===== config.mk =====
export PLATFORM = asap7
export DESIGN_NAME = chunked_serial_adder_flat
export DESIGN_NICKNAME = d
export VERILOG_FILES = /design/src/rtl/chunked_serial_adder_if.sv /design/src/rtl/chunked_serial_adder.sv /design/src/flat_wrapper.sv
export SDC_FILE = /design/constraint.sdc
export NUM_CORES = 1
export LEC_CHECK = 0
export BUFFER_PORTS_ARGS = -buffer_cell BUFx2_ASAP7_75t_R
export CAP_MARGIN = 20
export CORE_MARGIN = 1
export CORE_UTILIZATION = 58
export CORNER = WC
export CTS_CLUSTER_SIZE = 24
export DETAILED_ROUTE_END_ITERATION = 16
export GPL_TIMING_DRIVEN = 0
export PLACE_DENSITY = 0.92
export SETUP_SLACK_MARGIN = 10.0
export SKIP_CTS_REPAIR_TIMING = 1
export SLEW_MARGIN = 20
export SYNTH_ARGS = -nofsm -noshare
export SYNTH_HDL_FRONTEND = slang
export SYNTH_SLANG_ARGS = --single-unit

===== constraint.sdc =====
# times in ps, capacitances in fF
create_clock -name clk -period 943 [get_ports clk]
set_input_delay 141.45 -clock clk [delete_from_list [all_inputs] [get_ports clk]]
set_output_delay 141.45 -clock clk [all_outputs]
set_load 1 [all_outputs]

===== src/rtl/chunked_serial_adder_if.sv =====
// Operand/result handshake bundle for chunked_serial_adder.
//   master: producer/consumer side (drives operands and out_ready)
//   slave : adder side (drives in_ready and the result)
// Signals: in_valid/in_ready, a, b, sub, cin   -- operand handshake
//          out_valid/out_ready, sum, cout, ovf -- result handshake
interface chunked_serial_adder_if #(
  parameter int WIDTH = 64
);
  logic             in_valid;
  logic             in_ready;
  logic [WIDTH-1:0] a;
  logic [WIDTH-1:0] b;
  logic             sub;
  logic             cin;
  logic             out_valid;
  logic             out_ready;
  logic [WIDTH-1:0] sum;
  logic             cout;
  logic             ovf;

  modport master (
    output in_valid, a, b, sub, cin, out_ready,
    input  in_ready, out_valid, sum, cout, ovf
  );

  modport slave (
    input  in_valid, a, b, sub, cin, out_ready,
    output in_ready, out_valid, sum, cout, ovf
  );
endinterface


===== src/rtl/chunked_serial_adder.sv =====
// Multi-cycle adder/subtractor that processes CHUNK bits per clock.
// An operand set is accepted in IDLE, added over N = WIDTH/CHUNK cycles in
// RUN, and the result is held in DONE until the consumer takes it.
// Ports:
//   clk   - rising-edge clock
//   rst_n - asynchronous active-low reset
//   bus   - slave side of chunked_serial_adder_if (operands in, result out)
module chunked_serial_adder #(
  parameter int WIDTH = 64,
  parameter int CHUNK = 16
) (
  input logic                  clk,
  input logic                  rst_n,
  chunked_serial_adder_if.slave bus
);

  localparam int N  = WIDTH / CHUNK;
  localparam int KW = (N > 1) ? $clog2(N) : 1;

  typedef enum logic [1:0] {IDLE, RUN, DONE} state_t;

  state_t           state_q, state_d;
  logic [WIDTH-1:0] a_q, a_d;
  logic [WIDTH-1:0] b_q, b_d;
  logic             carry_q, carry_d;
  logic [KW-1:0]    k_q, k_d;
  logic [WIDTH-1:0] sum_q, sum_d;
  logic             cout_q, cout_d;
  logic             ovf_q, ovf_d;

  int unsigned      base;
  logic [CHUNK-1:0] chunk_a;
  logic [CHUNK-1:0] chunk_b;
  logic [CHUNK-1:0] chunk_s;
  logic             chunk_c;
  logic             carry_into_msb;

  always_ff @(posedge clk or negedge rst_n) begin
    if (!rst_n) begin
      state_q <= IDLE;
      a_q     <= '0;
      b_q     <= '0;
      carry_q <= 1'b0;
      k_q     <= '0;
      sum_q   <= '0;
      cout_q  <= 1'b0;
      ovf_q   <= 1'b0;
    end else begin
      state_q <= state_d;
      a_q     <= a_d;
      b_q     <= b_d;
      carry_q <= carry_d;
      k_q     <= k_d;
      sum_q   <= sum_d;
      cout_q  <= cout_d;
      ovf_q   <= ovf_d;
    end
  end

  always_comb begin
    state_d = state_q;
    a_d     = a_q;
    b_d     = b_q;
    carry_d = carry_q;
    k_d     = k_q;
    sum_d   = sum_q;
    cout_d  = cout_q;
    ovf_d   = ovf_q;

    base    = 32'(k_q) * 32'(CHUNK);
    chunk_a = a_q[base +: CHUNK];
    chunk_b = b_q[base +: CHUNK];
    {chunk_c, chunk_s} = {1'b0, chunk_a} + {1'b0, chunk_b} + {{CHUNK{1'b0}}, carry_q};
    // Carry into the chunk's top bit recovered from that bit's sum equation.
    carry_into_msb = chunk_a[CHUNK-1] ^ chunk_b[CHUNK-1] ^ chunk_s[CHUNK-1];

    unique case (state_q)
      IDLE: begin
        if (bus.in_valid) begin
          a_d     = bus.a;
          b_d     = bus.sub ? ~bus.b : bus.b;
          carry_d = bus.sub ? 1'b1 : bus.cin;
          k_d     = '0;
          state_d = RUN;
        end
      end
      RUN: begin
        sum_d[base +: CHUNK] = chunk_s;
        carry_d              = chunk_c;
        if (k_q == KW'(N - 1)) begin
          cout_d  = chunk_c;
          ovf_d   = carry_into_msb ^ chunk_c;
          // Counter parked at 0 rather than N so the chunk select never
          // points past the operand while waiting in DONE.
          k_d     = '0;
          state_d = DONE;
        end else begin
          k_d = k_q + KW'(1);
        end
      end
      DONE: begin
        if (bus.out_ready) begin
          state_d = IDLE;
        end
      end
      default: state_d = IDLE;
    endcase
  end

  assign bus.in_ready  = (state_q == IDLE);
  assign bus.out_valid = (state_q == DONE);
  assign bus.sum       = sum_q;
  assign bus.cout      = cout_q;
  assign bus.ovf       = ovf_q;

endmodule


===== src/flat_wrapper.sv =====
// flat-port wrapper written by rule: the top's interface ports become plain ports
module chunked_serial_adder_flat 
#(
  parameter int WIDTH = 64,
  parameter int CHUNK = 16
)
  (clk, rst_n, bus_in_valid, bus_a, bus_b, bus_sub, bus_cin, bus_out_ready, bus_in_ready, bus_out_valid, bus_sum, bus_cout, bus_ovf);
  chunked_serial_adder_if #(.WIDTH(WIDTH)) bus_i ();
  input logic clk;
  input logic rst_n;
  input wire logic [$bits(bus_i.in_valid)-1:0] bus_in_valid;
  input wire logic [$bits(bus_i.a)-1:0] bus_a;
  input wire logic [$bits(bus_i.b)-1:0] bus_b;
  input wire logic [$bits(bus_i.sub)-1:0] bus_sub;
  input wire logic [$bits(bus_i.cin)-1:0] bus_cin;
  input wire logic [$bits(bus_i.out_ready)-1:0] bus_out_ready;
  output wire logic [$bits(bus_i.in_ready)-1:0] bus_in_ready;
  output wire logic [$bits(bus_i.out_valid)-1:0] bus_out_valid;
  output wire logic [$bits(bus_i.sum)-1:0] bus_sum;
  output wire logic [$bits(bus_i.cout)-1:0] bus_cout;
  output wire logic [$bits(bus_i.ovf)-1:0] bus_ovf;
  assign bus_i.in_valid = bus_in_valid;
  assign bus_i.a = bus_a;
  assign bus_i.b = bus_b;
  assign bus_i.sub = bus_sub;
  assign bus_i.cin = bus_cin;
  assign bus_i.out_ready = bus_out_ready;
  assign bus_in_ready = bus_i.in_ready;
  assign bus_out_valid = bus_i.out_valid;
  assign bus_sum = bus_i.sum;
  assign bus_cout = bus_i.cout;
  assign bus_ovf = bus_i.ovf;
  chunked_serial_adder #(.WIDTH(WIDTH), .CHUNK(CHUNK)) u_core (.clk(clk), .rst_n(rst_n), .bus(bus_i));
endmodule

==> impl_metrics.toml <==
[timing]
relSlewSlack_pct = 47.1
drv_slew = 0
min_period_over_period_pct = 96.1
finalClockSkew_ps = 8.98
clock.fmax_mhz = 1100
period_minus_slack_ps = 906
setup_slack_ps = 36.6
hold_slack_ps = 19.3
rsz0062_at_grt = "no"
hold_viol_final = 0
finalSetupViolCount = 0
worstMarginPinSlew_ps = 169

[cells_and_area]
area_growth_pct = 21.0
drive_gt1_share_pct = 43.1
design_area_sq_um = 196
regArea_sq_um = 75.4
nFillCells = 1266
multi_input_area_sq_um = 76.2
num_antenna_cells = 0
final_util_pct = 71.4
final_net_count = 1674

[setup_path]
reg2reg_depth = 16
critical_path_arrival_ps = 1003
path_cells = "BUFx6f -> INVx1 -> BUFx2 -> BUFx2 -> AO21x1 -> OA21x2 -> FAx1 -> FAx1 -> INVx1 -> AO221x1 -> AO222x2 -> AND2x4 -> AO21x1 -> AO221x1 -> XOR2x2 -> OA21x2"
r2r_start = "u_core.k_q[1]$_DFFE_PN0P_"
r2r_end = "u_core.bus.ovf$_DFFE_PN0P_"
cp-end-kind = "register"
worstSetupPathType = "register to register"
cp.required_ps = 1039
start_kind = "register"
r2r_slack_ps = 37
cpMaxStageDelayCell = "DFFASRHQNx1"
slowest_delay_ps = 94
cp_max_fo = 10

[cts]
cts_buffer_depth = 2
cts_tree = "built"
cts_root_buf = "BUFx4"
insertion_delay_ps = 129
cts_max_level = 4
path_clk_slew_ps = 28
numCtsBuffers = 17
cts.sinks = 199

[routing]
drt_pass1_iterations = 4
wl_m4_microns = 588
drt_wl_total_mm = 3.71
drtIter0Drc = 311
drt-m2-wl_mm = 1.11
drc = 0
vias = 11753
dr_wl_m3_mm = 1.87
antenna_left = 0
post_drt_via_cell_ratio = 7.03
wl_per_cell_microns = 2.22

[power_and_ir_drop]
pwr_density_cell_nw_per_um2 = 7510
ir_drop_v = 0.00485
p_leak_nw = 1790

[run_status]
status = "complete, no violations"

[floorplanning]
die_w_microns = 18.7
rows = 61
start_util_pct = 59.0
die_h_microns = 18.7
coreArea_sq_um = 275
dieArea_sq_um = 351
io_pins = 202

[synth]
syn_inst = 1119
synth_cell_type_count = 29
synth_warnings = 1
seq_area_frac_synth_pct = 46.5
ys_ff_latch = 199
netlist_top_cells_area = "DFFASRHQNx1, NAND2x1, OA21x2, XOR2x2, AO21x1"
synth_area_sq_um = 162
avgSynthCellArea_sq_um = 0.145
yosysTopAreaCellShare_pct = 46.5
yosysTopAreaCell = "DFFASRHQNx1"

[job]
drv_cap = 0

[grt]
first_global_vias = 11032
grt_usage_pct = 13.1
grt_max_degree = 65
grt_overflow = 0
grt_pass1_wl_mm = 5.74

[placed_design]
portBuffers = 200
gp_congestion = 0.599
place_area_sq_um = 190
place_hpwl_mm = 2.95
post-place-ws_ps = -21.2

[min_path]
hold_path.class = "input pin to async pin"
==> kinds of logic (layout without fill, tap and decap cells) <==
kind of cell    Yosys count  count (layout)  share of synthesized area (%)
buf+inv                 188             421                           6.54
compound gates          316             316                           19.9
fa+ha+maj                12              12                           1.06
simple gates            310             310                           16.8
other cells               1             199                         0.0270
flops                   199             199                           46.5
xor+xnor                 93              93                           9.19
==> registers in the layout, summed over array words and instances (netlist names) <==
signal / count
u_core.a_q: 64
u_core.b_q: 64
u_core.bus.sum: 64
u_core.k_q: 2
u_core.state_q: 2
u_core.bus.cout: 1
u_core.bus.ovf: 1
u_core.carry_q: 1
==> Yosys cell counts, drive strengths merged <==
cell and number:
TIEHI 1, INV 116, AO221 3, FA 2
DFFASRHQN 199, AO32 2, OA211 41, MAJ 10
AO31 2, AND2 46, OA21 135, OA22 3
AO222 1, OR2 32, OR3 4, BUF 72
AND4 1, NAND2 170, OR4 2, XNOR2 26
AND3 4, AO21 104, NOR2 51, XOR2 67
OAI21 25
==> area by class of cell <==
class | instances | share of cell area, %
Buffer | 70 | 2.78
Clock buffer | 20 | 2.01
Clock inverter | 11 | 0.965
Inverter | 116 | 2.58
Multi-Input combinational cell | 731 | 38.8
Sequential cell | 199 | 38.4
Tap cell | 122 | 1.81
Tie cell | 199 | 4.43
Timing Repair Buffer | 204 | 8.19
==> metrics by stage <==
stage               total power, W  instances  setup TNS, ps
global route               0.00152       1672              0
global placement           0.00130       1639          -11.2
finish                     0.00147       1672              0
CTS                        0.00147       1673           -273
detailed placement         0.00132       1642          -28.3
floorplan                  0.00115       1317              0
==> critical path, delay by kind of cell, from the launching register on <==
family | cells | cell delay (ps)
simple gates | 1 | 34
buf+inv | 5 | 245
compound gates | 7 | 341
fa+ha+maj | 2 | 96
xor+xnor | 1 | 57
flops | 1 | 94
==> layout by cell type (no fill, tap or decap), types with 2 or more instances in the layout <==
cell type / instances
OR4x1: 2
INVx6: 2
XOR2x2: 67
BUFx8: 2
INVx8: 2
NAND2x1: 170
BUFx10: 18
CKINVDCx5p33: 2
AO21x1: 104
AND2x2: 45
AO32x1: 2
OR2x2: 32
FAx1: 2
TIEHIx1: 199
OA211x2: 41
AND3x1: 4
DFFASRHQNx1: 199
MAJx2: 10
XNOR2x2: 26
BUFx3: 4
OR3x1: 4
AO31x2: 2
OA21x2: 135
INVx1: 116
BUFx2: 263
OAI21x1: 25
NOR2x1: 51
BUFx24: 3
OA22x2: 3
INVx5: 3
AO221x1: 3
==> per-layer routing <==
metal	vias up	global-route usage [%]	share of wire, %
M3	1087	27.5	50
M1	4212	-	-
M2	6313	28.9	30
M5	2	3.70	4.1
M4	139	4.15	16
M6	0	0	0
M7	-	0	0
==> how the worst max path moves through the flow <==
stage / startpoint / endpoint / slack, ps / cells after the start
after floorplan: u_core.k_q[1]$_DFFE_PN0P_ / u_core.bus.ovf$_DFFE_PN0P_ / 65 / 19
after global placement: u_core.k_q[1]$_DFFE_PN0P_ / u_core.bus.ovf$_DFFE_PN0P_ / -11 / 19
after detailed placement: u_core.k_q[1]$_DFFE_PN0P_ / u_core.bus.ovf$_DFFE_PN0P_ / -21 / 19
after CTS: u_core.k_q[1]$_DFFE_PN0P_ / u_core.bus.ovf$_DFFE_PN0P_ / -43 / 19
after global routing: u_core.k_q[1]$_DFFE_PN0P_ / u_core.bus.ovf$_DFFE_PN0P_ / 15 / 16
final: u_core.k_q[1]$_DFFE_PN0P_ / u_core.bus.ovf$_DFFE_PN0P_ / 37 / 16
==> where the power goes <==
| part | switching [W] | internal, W | leakage, nW | total (W) |
|---|---|---|---|---|
| sequential | 0.0000708 | 0.000351 | 506 | 0.000423 |
| combinational | 0.000426 | 0.000473 | 1180 | 0.000900 |
| clock | 0.0000770 | 0.0000751 | 104 | 0.000152 |
| total | 0.000574 | 0.000899 | 1790 | 0.00147 |
(Power assumes the default switching activity.)
